### src/rtl/branch_resolve_unit.sv
// Branch resolution: in-order FIFO of fetch-time predictions, checked against EX outcomes.
// Produces fetch redirects, predictor training pulses and saturating performance counters.
module branch_resolve_unit #(
    parameter int DEPTH        = 4,
    parameter int TARGET_WIDTH = 32,
    parameter int CNT_WIDTH    = 32
) (
    input  logic                    clk,
    input  logic                    rst,
    input  logic                    fetchValid,
    input  logic [31:0]             fetchPc,
    input  logic                    fetchHit,
    input  logic [TARGET_WIDTH-1:0] fetchTarget,
    output logic                    fetchReady,
    input  logic                    exValid,
    input  logic                    exBranch,
    input  logic                    exTaken,
    input  logic [TARGET_WIDTH-1:0] exTarget,
    output logic                    redirectValid,
    output logic [31:0]             redirectPc,
    output logic                    updBranch,
    output logic                    updTaken,
    output logic [31:0]             updPc,
    output logic [TARGET_WIDTH-1:0] updTarget,
    output logic [CNT_WIDTH-1:0]    branchCnt,
    output logic [CNT_WIDTH-1:0]    mispredCnt,
    output logic                    underflowErr
);

    localparam int PTR_W = $clog2(DEPTH);
    localparam int OCC_W = PTR_W + 1;
    localparam logic [PTR_W-1:0]     PTR_ONE  = PTR_W'(1);
    localparam logic [OCC_W-1:0]     OCC_ONE  = OCC_W'(1);
    localparam logic [OCC_W-1:0]     OCC_FULL = OCC_W'(DEPTH);
    localparam logic [CNT_WIDTH-1:0] CNT_ONE  = CNT_WIDTH'(1);
    localparam logic [CNT_WIDTH-1:0] CNT_MAX  = {CNT_WIDTH{1'b1}};

    function automatic logic [CNT_WIDTH-1:0] sat_inc(input logic [CNT_WIDTH-1:0] v);
        if (v == CNT_MAX) begin
            sat_inc = v;
        end else begin
            sat_inc = v + CNT_ONE;
        end
    endfunction

    logic [31:0]             pc_mem_q  [DEPTH];
    logic                    tkn_mem_q [DEPTH];
    logic [TARGET_WIDTH-1:0] tgt_mem_q [DEPTH];

    logic [PTR_W-1:0] wr_ptr_q, wr_ptr_d, rd_ptr_q, rd_ptr_d;
    logic [OCC_W-1:0] count_q, count_d;

    logic                    redirect_valid_q, redirect_valid_d;
    logic [31:0]             redirect_pc_q, redirect_pc_d;
    logic                    upd_branch_q, upd_branch_d;
    logic                    upd_taken_q, upd_taken_d;
    logic [31:0]             upd_pc_q, upd_pc_d;
    logic [TARGET_WIDTH-1:0] upd_target_q, upd_target_d;
    logic [CNT_WIDTH-1:0]    branch_cnt_q, branch_cnt_d;
    logic [CNT_WIDTH-1:0]    mispred_cnt_q, mispred_cnt_d;
    logic                    underflow_q, underflow_d;

    logic                    full_s, empty_s, push_s, pop_s, mispred_s;
    logic [31:0]             head_pc_s;
    logic                    head_tkn_s;
    logic [TARGET_WIDTH-1:0] head_tgt_s;

    assign full_s     = (count_q == OCC_FULL);
    assign empty_s    = (count_q == {OCC_W{1'b0}});
    assign fetchReady = !full_s | exValid;
    assign push_s     = fetchValid & fetchReady & !redirect_valid_q;
    assign pop_s      = exValid & !empty_s;
    assign head_pc_s  = pc_mem_q[rd_ptr_q];
    assign head_tkn_s = tkn_mem_q[rd_ptr_q];
    assign head_tgt_s = tgt_mem_q[rd_ptr_q];

    // Mispredict detection for the entry being popped.
    always_comb begin
        mispred_s = 1'b0;
        if (pop_s) begin
            if (exBranch) begin
                mispred_s = (head_tkn_s != exTaken) |
                            (exTaken & head_tkn_s & (head_tgt_s != exTarget));
            end else begin
                mispred_s = head_tkn_s;
            end
        end else begin
            mispred_s = 1'b0;
        end
    end

    // Pointer and occupancy next state; a mispredict flushes wrong-path entries and the same-cycle push.
    always_comb begin
        wr_ptr_d = wr_ptr_q;
        rd_ptr_d = rd_ptr_q;
        count_d  = count_q;
        if (mispred_s) begin
            wr_ptr_d = {PTR_W{1'b0}};
            rd_ptr_d = {PTR_W{1'b0}};
            count_d  = {OCC_W{1'b0}};
        end else begin
            if (push_s) begin
                wr_ptr_d = wr_ptr_q + PTR_ONE;
            end else begin
                wr_ptr_d = wr_ptr_q;
            end
            if (pop_s) begin
                rd_ptr_d = rd_ptr_q + PTR_ONE;
            end else begin
                rd_ptr_d = rd_ptr_q;
            end
            case ({push_s, pop_s})
                2'b10:   count_d = count_q + OCC_ONE;
                2'b01:   count_d = count_q - OCC_ONE;
                default: count_d = count_q;
            endcase
        end
    end

    // Redirect, training and counter next state.
    always_comb begin
        redirect_valid_d = mispred_s;
        redirect_pc_d    = 32'd0;
        upd_branch_d     = 1'b0;
        upd_taken_d      = 1'b0;
        upd_pc_d         = 32'd0;
        upd_target_d     = {TARGET_WIDTH{1'b0}};
        branch_cnt_d     = branch_cnt_q;
        mispred_cnt_d    = mispred_cnt_q;
        underflow_d      = underflow_q | (exValid & empty_s);
        if (mispred_s) begin
            if (exBranch & exTaken) begin
                redirect_pc_d = 32'(exTarget);
            end else begin
                redirect_pc_d = head_pc_s + 32'd4;
            end
            mispred_cnt_d = sat_inc(mispred_cnt_q);
        end else begin
            redirect_pc_d = 32'd0;
        end
        if (pop_s) begin
            upd_branch_d = exBranch;
            upd_taken_d  = exBranch & exTaken;
            upd_pc_d     = head_pc_s;
            upd_target_d = exTarget;
            if (exBranch) begin
                branch_cnt_d = sat_inc(branch_cnt_q);
            end else begin
                branch_cnt_d = branch_cnt_q;
            end
        end else begin
            upd_branch_d = 1'b0;
        end
    end

    // Prediction storage; only the write slot changes on an accepted push.
    always_ff @(posedge clk or negedge rst) begin
        if (!rst) begin
            for (int i = 0; i < DEPTH; i++) begin
                pc_mem_q[i]  <= 32'd0;
                tkn_mem_q[i] <= 1'b0;
                tgt_mem_q[i] <= {TARGET_WIDTH{1'b0}};
            end
        end else if (push_s && !mispred_s) begin
            pc_mem_q[wr_ptr_q]  <= fetchPc;
            tkn_mem_q[wr_ptr_q] <= fetchHit;
            tgt_mem_q[wr_ptr_q] <= fetchTarget;
        end
    end

    // State and registered outputs.
    always_ff @(posedge clk or negedge rst) begin
        if (!rst) begin
            wr_ptr_q         <= {PTR_W{1'b0}};
            rd_ptr_q         <= {PTR_W{1'b0}};
            count_q          <= {OCC_W{1'b0}};
            redirect_valid_q <= 1'b0;
            redirect_pc_q    <= 32'd0;
            upd_branch_q     <= 1'b0;
            upd_taken_q      <= 1'b0;
            upd_pc_q         <= 32'd0;
            upd_target_q     <= {TARGET_WIDTH{1'b0}};
            branch_cnt_q     <= {CNT_WIDTH{1'b0}};
            mispred_cnt_q    <= {CNT_WIDTH{1'b0}};
            underflow_q      <= 1'b0;
        end else begin
            wr_ptr_q         <= wr_ptr_d;
            rd_ptr_q         <= rd_ptr_d;
            count_q          <= count_d;
            redirect_valid_q <= redirect_valid_d;
            redirect_pc_q    <= redirect_pc_d;
            upd_branch_q     <= upd_branch_d;
            upd_taken_q      <= upd_taken_d;
            upd_pc_q         <= upd_pc_d;
            upd_target_q     <= upd_target_d;
            branch_cnt_q     <= branch_cnt_d;
            mispred_cnt_q    <= mispred_cnt_d;
            underflow_q      <= underflow_d;
        end
    end

    assign redirectValid = redirect_valid_q;
    assign redirectPc    = redirect_pc_q;
    assign updBranch     = upd_branch_q;
    assign updTaken      = upd_taken_q;
    assign updPc         = upd_pc_q;
    assign updTarget     = upd_target_q;
    assign branchCnt     = branch_cnt_q;
    assign mispredCnt    = mispred_cnt_q;
    assign underflowErr  = underflow_q;

endmodule

### config.mk
export PLATFORM = ihp-sg13g2
export DESIGN_NAME = branch_resolve_unit
export DESIGN_NICKNAME = d
export VERILOG_FILES = /design/src/rtl/branch_resolve_unit.sv
export SDC_FILE = /design/constraint.sdc
export NUM_CORES = 1
export LEC_CHECK = 0
export BUFFER_PORTS_ARGS = -buffer_cell sg13g2_buf_2
export CAP_MARGIN = 5
export CORE_UTILIZATION = 30
export CTS_BUF_LIST = sg13g2_buf_16
export DETAILED_ROUTE_END_ITERATION = 7
export GPL_TIMING_DRIVEN = 0
export PLACE_DENSITY = 0.59
export SYNTH_ARGS = -nofsm -noshare
export SYNTH_HDL_FRONTEND = slang
export SYNTH_SLANG_ARGS = --single-unit
### constraint.sdc
create_clock -name clk -period 2 [get_ports clk]
set_input_delay 0.2 -clock clk [delete_from_list [all_inputs] [get_ports clk]]
set_output_delay 0.2 -clock clk [all_outputs]
set_load 0.005 [all_outputs]
==> results of run 1 <==
==> cells by family after synthesis <==
group,count (synthesis),synth area share (%)
buffers and inverters,150,6.680
AOI/OAI and AO/OA,67,1.826
xor gates and xnor gates,116,4.595
muxes,340,19.78
DFF,431,57.62
and+or+nand+nor,379,9.502
==> final cells by class <==
| cell class | instances | share of cell area [%] |
|---|---|---|
| Multi-Input combinational cell | 902 | 28.26 |
| Clock buffer | 65 | 6.278 |
| Clock inverter | 1 | 0.01159 |
| Timing Repair Buffer | 518 | 15.17 |
| Inverter | 30 | 0.3631 |
| Sequential cell | 431 | 44.96 |
| Buffer | 110 | 4.949 |
==> where the power goes <==
group          switching, mW  internal [mW]
clock                   2.57           4.72
combinational           5.15           7.30
sequential              1.12           16.3
==> registers in the layout, summed over array words and instances, names as in the netlist <==
register,cells
count_q,3
tgt_mem_q,128
rd_ptr_q,2
redirectValid,1
tkn_mem_q,4
updPc,32
updTarget,32
wr_ptr_q,2
pc_mem_q,128
redirectPc,32
mispredCnt,32
updBranch,1
updTaken,1
branchCnt,32
underflowErr,1
==> cells in the mapped netlist <==
library cell and count:
dfrbpq_1 431, mux2_1 286, xnor2_1 89, and2_1 83, nor2_1 69, nand2_1 55
mux4_1 54, nand3_1 42, buf_1 40, a21oi_1 32, nand4_1 29, buf_16 28
buf_2 28, inv_1 28, xor2_1 27, nand2b_1 24, nor3_1 24, o21ai_1 16
buf_8 13, buf_4 11, nor3_2 9, a22oi_1 8, a21o_1 7, and4_1 7
nor4_1 7, nand3b_1 6, nor2b_1 6, or2_1 4, or3_1 4, a21oi_2 3
and3_1 3, nor4_2 3, inv_2 2, nor2_2 2, or4_1 2, a221oi_1 1
==> final timing paths <==
check | startpoint | to | slack [ps]
worst max-delay path | rd_ptr_q[1] | tgt_mem_q[64] | -450
worst min-delay path | exTaken | updTaken | 100
worst max register to register | rd_ptr_q[1] | tgt_mem_q[64] | -450
worst min register to register | mispredCnt[7] | mispredCnt[7] | 290
max in group asynchronous | rst | pc_mem_q[105] | 300
min in group asynchronous | rst | pc_mem_q[80] | 530
==> worst max-delay path, stage by stage, from the launching register on <==
cell and delay, ps:
dfrbpq_2 220, buf_16 100, buf_8 80, buf_4 140, mux2_1 220, a22oi_1 120
o21ai_1 80, nor4_1 140, nand4_1 140, buf_2 120, or4_1 190, buf_8 100
a21oi_2 130, buf_16 120, buf_16 90, buf_2 100, buf_16 80, mux2_1 150
==> metal layers <==
layer / vias to the layer above / wire [um] / track usage, %
Metal1: 6724 / - / -
Metal2: 6575 / 46120 / 17.70
Metal3: 215 / 49440 / 15.38
Metal4: 6 / 1659 / 0.1615
Metal5: - / 52 / 0
==> per-stage QoR <==
stage	std cells	area [um2]	power (mW)	setup TNS, ps
after global routing	2057	46970	38.37	-161820
final	2057	46970	37.17	-122510
after global placement	1743	39000	27.19	-1601150
after CTS	2014	45490	36.25	-124770
after detailed placement	1890	40070	27.56	-689090
after floorplan	1483	36640	23.96	0
==> repair_timing <==
action                                  in CTS  in global routing
endpoints found under the setup margin     358                340
setup buffers                               64                 55
gates resized for setup                    265                112
pin swaps                                   34                 23
gates cloned                                 0                  0
==> results.yml, run 1 <==
timing:
  tightest_slew_ps: 380.4
  relSlewSlack_pct: 84.83
  drv_fanout: 0
  grt_setup_unrepaired: "yes"
  worst_slack_ps: -454.4
  clock.fmax_mhz: 407.4
  setup_violations: 333
  drv_slew: 0
  hold_viol_final: 0
  whs_ps: 95.89
  fin_skew_ps: 11.71
  period_share_pct: 122.7
  finalCriticalPeriod_ps: 2454
layout:
  final_common_cell: "dfrbpq_1"
  syn2layout_area_growth_pct: 28.17
  drive_above_1_share_pct: 28.15
  mostFrequentLayoutCells: "dfrbpq_1, buf_2, mux2_1"
  fillCellCount: 7094
  antenna_cells: 0
  register_area_um2: 21120
  utilization_pct: 38.70
  multi_input_area_um2: 13270
  nets: 2159
power:
  leakagePower_nw: 5108
  p_per_area_nw_per_um2: 791.4
  ir_drop_mv: 11.54
clocking:
  clockRootBuffer: "buf_16"
  ctsHoldBuffers: 0
  cts_buffer_depth: 3
  cts_sinks: 431
  numCtsBuffers: 63
  clk_latency_ps: 290
  clk_transition_reported_paths_ps: 30
  htreeDepth: 3
  cts_tree: "done"
grt:
  grt_first_pass_wirelength_um: 133000
  track_usage_pct: 8.281
  overflow: 0
  grt_pass1_vias: 14600
  grt_max_degree: 9
  antenna_found_initial: 2
route:
  ant_nets: 0
  vias: 13520
  routedWlPerCell_um: 47.29
  dr.pass1.iters: 5
  wirelength_um: 97270
  routed_via_density: 6.573
  drc_errors: 0
  initialDrtViolationCount: 691
flow_run:
  maxCapViolations: 0
logic_synthesis:
  synth_area_per_cell_um2: 24.71
  synth_warnings: 1
  synth_top_area_share_pct: 57.62
  synth_area_leaders: "dfrbpq_1, mux2_1, mux4_1, xnor2_1, buf_16"
  synthesis.nets: 1586
  syn_area_um2: 36640
  ys_ff_latch: 431
  yosys.area.top_type: "dfrbpq_1"
  synth.distinct_cells: 36
  ys_seq_area_share_pct: 57.62
  syn_inst: 1483
die:
  num_rows: 92
  dieArea_um2: 147800
  core_area_um2: 121400
  io_pins: 268
  die_h_um: 384.5
  tap_cells: 0
  die_w_um: 384.5
  initial_core_util_pct: 30.20
worst_setup_path:
  critPathKind: "reg -> reg"
  cp.required_ps: 2170
  end_kind: "flop"
  crit_path_max_fanout: 8
  crit_arrival_ps: 2630
  reg2regPathDepth: 17
  start_kind: "flop"
hold_path:
  hold_path_class: "in -> reg"
  hold_depth: 2
placement:
  io_buffer_count: 260
  place_hpwl_um: 76470
  place.gp.congestion: 0.5560
  pre_cts_slack_ps: -2482
status:
  violations: "setup timing"
  status: "complete, but fails checks"
Note: power is estimated with default switching activity, not from simulation.
==> run 2, diff against run 1 <==
- ABC_AREA: unset -> 1
==> run 2 against run 1 <==
The run still ends with setup timing unresolved. Synthesized area is 0.54% lower. Synthesized cell count is 48% higher. Setup slack worse by 490 ps. First-iteration DRC count is 89% higher. Global-route usage is 1.7 points higher. Highest routed layer unchanged. Wire length is 21% higher. Core utilization is 4.0 points higher. Register-to-register slack worse by 490 ps. Final area is 8.8% higher. Clock power is 0.7% higher. Maximum frequency is 17% lower. Worst hold slack better by 16 ps.
==> results.yml, run 2 <==
layout:
  syn2layout_area_growth_pct: 40.18
  fillCellCount: 6934
  utilization_pct: 42.68
  drive_above_1_share_pct: 28.51
  reg_top3: "pc_mem_q x128, tgt_mem_q x128"
  nets: 2954
  final_common_cell: "dfrbpq_1"
  mostFrequentLayoutCells: "dfrbpq_1, o21ai_1, nand2_1"
  antenna_cells: 0
status:
  violations: "setup timing"
  status: "complete, but fails checks"
logic_synthesis:
  ys_ff_latch: 431
  synth_top_area_share_pct: 57.94
  synth_area_per_cell_um2: 16.62
  ys_top_cells_by_count: "nand2_1, dfrbpq_1, o21ai_1, inv_1, a21oi_1"
  syn_inst: 2193
  synth.distinct_cells: 39
  synth_warnings: 1
  synth_most_common_cell: "nand2_1"
  yosys.area.top_type: "dfrbpq_1"
  syn_area_um2: 36440
  synth_area_leaders: "dfrbpq_1, o21ai_1, nand2_1, a21oi_1, inv_1"
  synthesis.nets: 2296
  ys_seq_area_share_pct: 57.94
  ys.flop_type: "dfrbpq_1"
grt:
  overflow: 0
  grt_first_pass_wirelength_um: 163100
  antenna_found_initial: 2
  grt_pass1_vias: 18680
  grt_max_degree: 9
  track_usage_pct: 9.981
timing:
  worst_slack_ps: -942.7
  hold_viol_final: 0
  drv_slew: 0
  tightest_slew_ps: 485.2
  finalCriticalPeriod_ps: 2943
  setup_violations: 377
  clock.fmax_mhz: 339.8
  relSlewSlack_pct: 80.65
  period_share_pct: 147.1
  grt_setup_unrepaired: "yes"
  fin_skew_ps: 10.34
  drv_fanout: 0
route:
  routedWlPerCell_um: 41.37
  vias: 18580
  dr.pass1.iters: 5
  drc_errors: 0
  initialDrtViolationCount: 1303
  ant_nets: 0
  routed_via_density: 6.513
  wirelength_um: 118000
hold_path:
  hold_path_class: "in -> reg"
clocking:
  cts_tree: "done"
  htreeDepth: 3
  clockRootBuffer: "buf_16"
  cts_sinks: 431
  cts_buffer_depth: 3
  clk_transition_reported_paths_ps: 30
  numCtsBuffers: 63
  clk_latency_ps: 300
flow_run:
  maxCapViolations: 0
worst_setup_path:
  crit_slowest_cell: "o21ai_1"
  cp_cell_sequence: "buf_16 -> buf_16 -> buf_4 -> buf_4 -> buf_8 -> buf_8 -> o21ai_1 -> a21oi_2 -> nor4_2 -> and4_1 -> nand4_1 -> nand2_2 -> buf_16 -> inv_16 -> nor2b_2 -> buf_2 -> nand3_1 -> buf_8 -> buf_16 -> buf_16 -> buf_16 -> buf_16 -> o21ai_1"
  crit_arrival_ps: 3090
  cp_num_buf_inv: 14
  start_kind: "flop"
  crit_path_max_fanout: 8
  max_stage_delay_ps: 280
  critPathKind: "reg -> reg"
  critPathTopFamily: "buffers and inverters"
  crit_path_frequent_cell: "buf_16"
  end_kind: "flop"
  cp.required_ps: 2150
power:
  pwr-share-clk_pct: 19.1
  sequentialPowerShare_pct: 44.3
  ir_drop_mv: 12.39
  p_int_mw: 27.61
  p_sw_mw: 10.93
  combPwrFrac_pct: 36.7
  p_per_area_nw_per_um2: 754.6
  switching_share_pct: 28.36
  leakagePower_nw: 4774
placement:
  io_buffer_count: 267
  place.gp.congestion: 0.5657
  place_hpwl_um: 88970
  pre_cts_slack_ps: -2800
die:
  tap_cells: 0
  initial_core_util_pct: 30.44
  num_rows: 91
  io_pins: 268
  die_h_um: 383.5
  core_area_um2: 119700
  dieArea_um2: 147100
  die_w_um: 383.5
run 2: cell types whose count changed after synthesis, moves of 69 or more:
cell / change
and2_1: -76
inv_1: +176
nand2_1: +385
o21ai_1: +340
mux2_1: -285
a21oi_1: +120
nor2_1: +69
run 2: final timing paths:
path | startpoint | to | slack, ps | cells after the start
max reg2reg | rd_ptr_q[0] | tgt_mem_q[86] | -940 | 23
max | rd_ptr_q[0] | tgt_mem_q[86] | -940 | 23
min | exTarget[29] | updTarget[29] | 110 | 2
max in group asynchronous | rst | redirectPc[15] | 340 | 7
min in group asynchronous | rst | updTarget[17] | 500 | 3
min reg2reg | tgt_mem_q[104] | tgt_mem_q[104] | 290 | 2
run 2: power by group through the flow:
stage          clock, mW  combinational (mW)  sequential, mW
6_report            7.35                14.1            17.1
3_3_place_gp           0                9.14            17.1
4_1_cts             7.33                12.9            17.0
5_1_grt             7.67                15.1            17.2
3_5_place_dp           0                9.87            17.0
2_1_floorplan          0                5.87            16.7
run 2: timing repair:
item,4_1_cts,5_1_grt
gates resized for setup,503,161
hold buffers,0,0
pin swaps,69,69
setup endpoints to repair,387,377
setup buffers,91,55
run 2: cell families after synthesis:
group	synth area share, %
buf+inv	7.961
compound gates	14.53
xor+xnor	2.469
simple gates	17.06
flops	57.94
mux	0.04979
run 2: routing by layer:
| metal | global-route usage, % | routed length, um | vias to the layer above |
|---|---|---|---|
| Metal5 | 0 | 211 | - |
| Metal4 | 0.5377 | 7058 | 22 |
| Metal3 | 17.35 | 56210 | 764 |
| Metal2 | 22.49 | 54500 | 8997 |
| Metal1 | - | - | 8793 |
run 2: worst reg2reg max path: cells and delay by family, from the launching register on:
kind / cells / stage delay (ps)
and+or+nand+nor: 6 / 800
buffers and inverters: 14 / 1300
AOI/OAI and AO/OA: 3 / 520
DFF: 1 / 190
run 2: final cells by class:
cell class	count	area, um2	share of cell area [%]
sequential	431	21130	41.35
buffer	137	3333	6.524
clock buffer	65	2948	5.771
clock inverter	1	5.443	0.01065
timing repair buffer	605	9468	18.53
inverter	209	1230	2.408
multi-input combinational	1404	12980	25.40
run 2: per-stage QoR:
step / instances / hold WS, ps / setup TNS (ps) / cell area [um2] / power (mW)
global placement: 2460 / 277.0 / -1758870 / 40110 / 26.29
global route: 2852 / 46.03 / -324400 / 51090 / 39.97
floorplan: 2193 / 265.9 / -10810 / 37690 / 22.60
detailed placement: 2658 / 279.4 / -793660 / 41550 / 26.85
CTS: 2811 / 46.64 / -248730 / 49480 / 37.17
finish: 2852 / 112.1 / -272490 / 51090 / 38.55
==> run 3, diff against run 2 <==
--- a/config.mk
+++ b/config.mk
@@ -10,2 +10,4 @@
 export CAP_MARGIN = 5
+export CELL_PAD_IN_SITES_DETAIL_PLACEMENT = 2
+export CELL_PAD_IN_SITES_GLOBAL_PLACEMENT = 2
 export CORE_UTILIZATION = 30
@@ -14,3 +16,3 @@
 export GPL_TIMING_DRIVEN = 0
-export PLACE_DENSITY = 0.59
+export PLACE_DENSITY = 0.78
 export SYNTH_ARGS = -nofsm -noshare
==> constraint.sdc (replaced) <==
create_clock -name clk -period 2 [get_ports clk]
set_input_delay 0.3 -clock clk [delete_from_list [all_inputs] [get_ports clk]]
set_output_delay 0.3 -clock clk [all_outputs]
set_load 0.005 [all_outputs]
==> run 3 against run 2 <==
The run still ends with setup timing unresolved. Critical path depth grew 8. Worst hold slack gained 92 ps. Via count grew 11%. Final area grew 1.5%. Setup slack lost 570 ps. First-iteration DRC count grew 48%. Sequential share of layout area shrank 0.63 points. Die area is the same. Flip-flop and latch count is the same. Clock-buffer cell count is the same. Global-route usage grew 2.0 points. Critical endpoint is now tgt_mem_q[118]. Largest power group unchanged.
==> results.yml, run 3 (synthesis results as in run 2) <==
power:
  ir_drop_mv: 18.47
  leakagePower_nw: 4684
  p_per_area_nw_per_um2: 786.8
  p_total_mw: 40.82
layout:
  reg_top3: "pc_mem_q x128, tgt_mem_q x128"
  antenna_cells: 0
  syn2layout_area_growth_pct: 42.34
  nets: 2977
  mostFrequentLayoutCells: "dfrbpq_1, o21ai_1, nand2_1"
  fin_area_um2: 51880
  final_common_cell: "dfrbpq_1"
  stdcell_count: 2875
  drive_above_1_share_pct: 29.77
grt:
  grt_first_pass_wirelength_um: 192700
  overflow: 0
  grt_pass1_vias: 20010
  track_usage_pct: 11.99
  grt_max_degree: 9
  antenna_found_initial: 5
clocking:
  ctsHoldBuffers: 0
  numCtsBuffers: 63
  clockRootBuffer: "buf_16"
  htreeDepth: 3
  cts_tree: "done"
  cts_sinks: 431
  clk_latency_ps: 310
  clk_transition_reported_paths_ps: 30
  cts_buffer_depth: 3
placement:
  place.gp.congestion: 0.5569
  place_inst: 2653
  placed_area_um2: 41510
  pre_cts_slack_ps: -3088
  io_buffer_count: 267
  place_hpwl_um: 99690
die:
  die_h_um: 383.5
  tap_cells: 0
  core_area_um2: 119700
  num_rows: 91
  io_pins: 268
  dieArea_um2: 147100
  initial_core_util_pct: 30.44
  die_w_um: 383.5
hold_path:
  hold_path_class: "in -> reg"
route:
  routed_via_density: 7.190
  vias: 20670
  ant_nets: 0
  drc_errors: 0
  initialDrtViolationCount: 1932
  wirelength_um: 153400
  routedWlPerCell_um: 53.35
  dr.pass1.iters: 5
timing:
  relSlewSlack_pct: 78.59
  hold_viol_final: 0
  grt_setup_unrepaired: "yes"
  worst_slack_ps: -1512
  finalSetupTns_ps: -446890
  setup_violations: 387
  drv_slew: 0
  finalCriticalPeriod_ps: 3512
  fin_skew_ps: 14.83
  period_share_pct: 175.6
  drv_fanout: 0
  tightest_slew_ps: 536.8
  clock.fmax_mhz: 284.7
worst_setup_path:
  end_kind: "flop"
  critPathKind: "reg -> reg"
  crit_path_frequent_cell: "buf_16"
  crit_arrival_ps: 3660
  crit_path_max_fanout: 8
  cp.required_ps: 2140
  start_kind: "flop"
  max_stage_delay_ps: 220
  crit_slowest_cell: "dfrbpq_2"
flow_run:
  maxCapViolations: 0
status:
  status: "complete, but fails checks"
  violations: "setup timing"
## run 3: cell types whose count changed in the layout (fill, tap and decap cells not counted), moves of 7 or more
cell / change
buf_1: -10
a21oi_2: -7
buf_4: +14
nand2_1: -30
nand2_2: +30
buf_16: +12
a21oi_1: +7
## run 3: path summary, 6_finish.rpt
check	from	end	slack, ps	depth (start not counted)
min	exValid	underflowErr	200	3
max	rd_ptr_q[0]	tgt_mem_q[118]	-1510	31
min reg2reg	pc_mem_q[38]	pc_mem_q[38]	290	2
max in group asynchronous	rst	redirectPc[8]	300	6
max reg2reg	rd_ptr_q[0]	tgt_mem_q[118]	-1510	31
min in group asynchronous	rst	updBranch	740	3
## run 3: timing repair
item	4_1_cts	5_1_grt
endpoints found under the hold margin	0	0
pin swaps	47	69
setup buffers	84	108
gates resized for setup	545	241
setup endpoints to repair	390	394
## run 3: metrics by stage
step | hold slack [ps] | utilization, %
3_5_place_dp | 281.3 | 34.68
6_report | 203.7 | 43.34
5_1_grt | 148.3 | 43.34
3_3_place_gp | 276.5 | 33.51
4_1_cts | 137.8 | 41.44
2_1_floorplan | 265.9 | -
## run 3: layout make-up
class	instances	area, um2
inverter	209	1234
multi-input combinational	1404	12950
sequential	431	21130
fill	7413	67830
clock buffer	65	2948
clock inverter	1	5.443
buffer	122	2714
timing repair buffer	643	10900
## run 3: routing by layer
metal   wire, um  track usage (%)
Metal3     66070            19.16
Metal2     74580            28.50
Metal4     12370            1.183
Metal5       361          0.05772
## run 3: critical path: cells and delay by family, from the launching register on
kind | cells | cell delay, ps
AO/OA/AOI/OAI | 4 | 500
buffers and inverters | 20 | 1630
flip-flops | 1 | 220
AND/OR/NAND/NOR | 7 | 980
## run 3: where the power goes
group          internal [mW]  total (mW)  switching [mW]
combinational           7.25        15.9            8.68
sequential              15.9        17.3            1.39
clock                   4.73        7.57            2.84
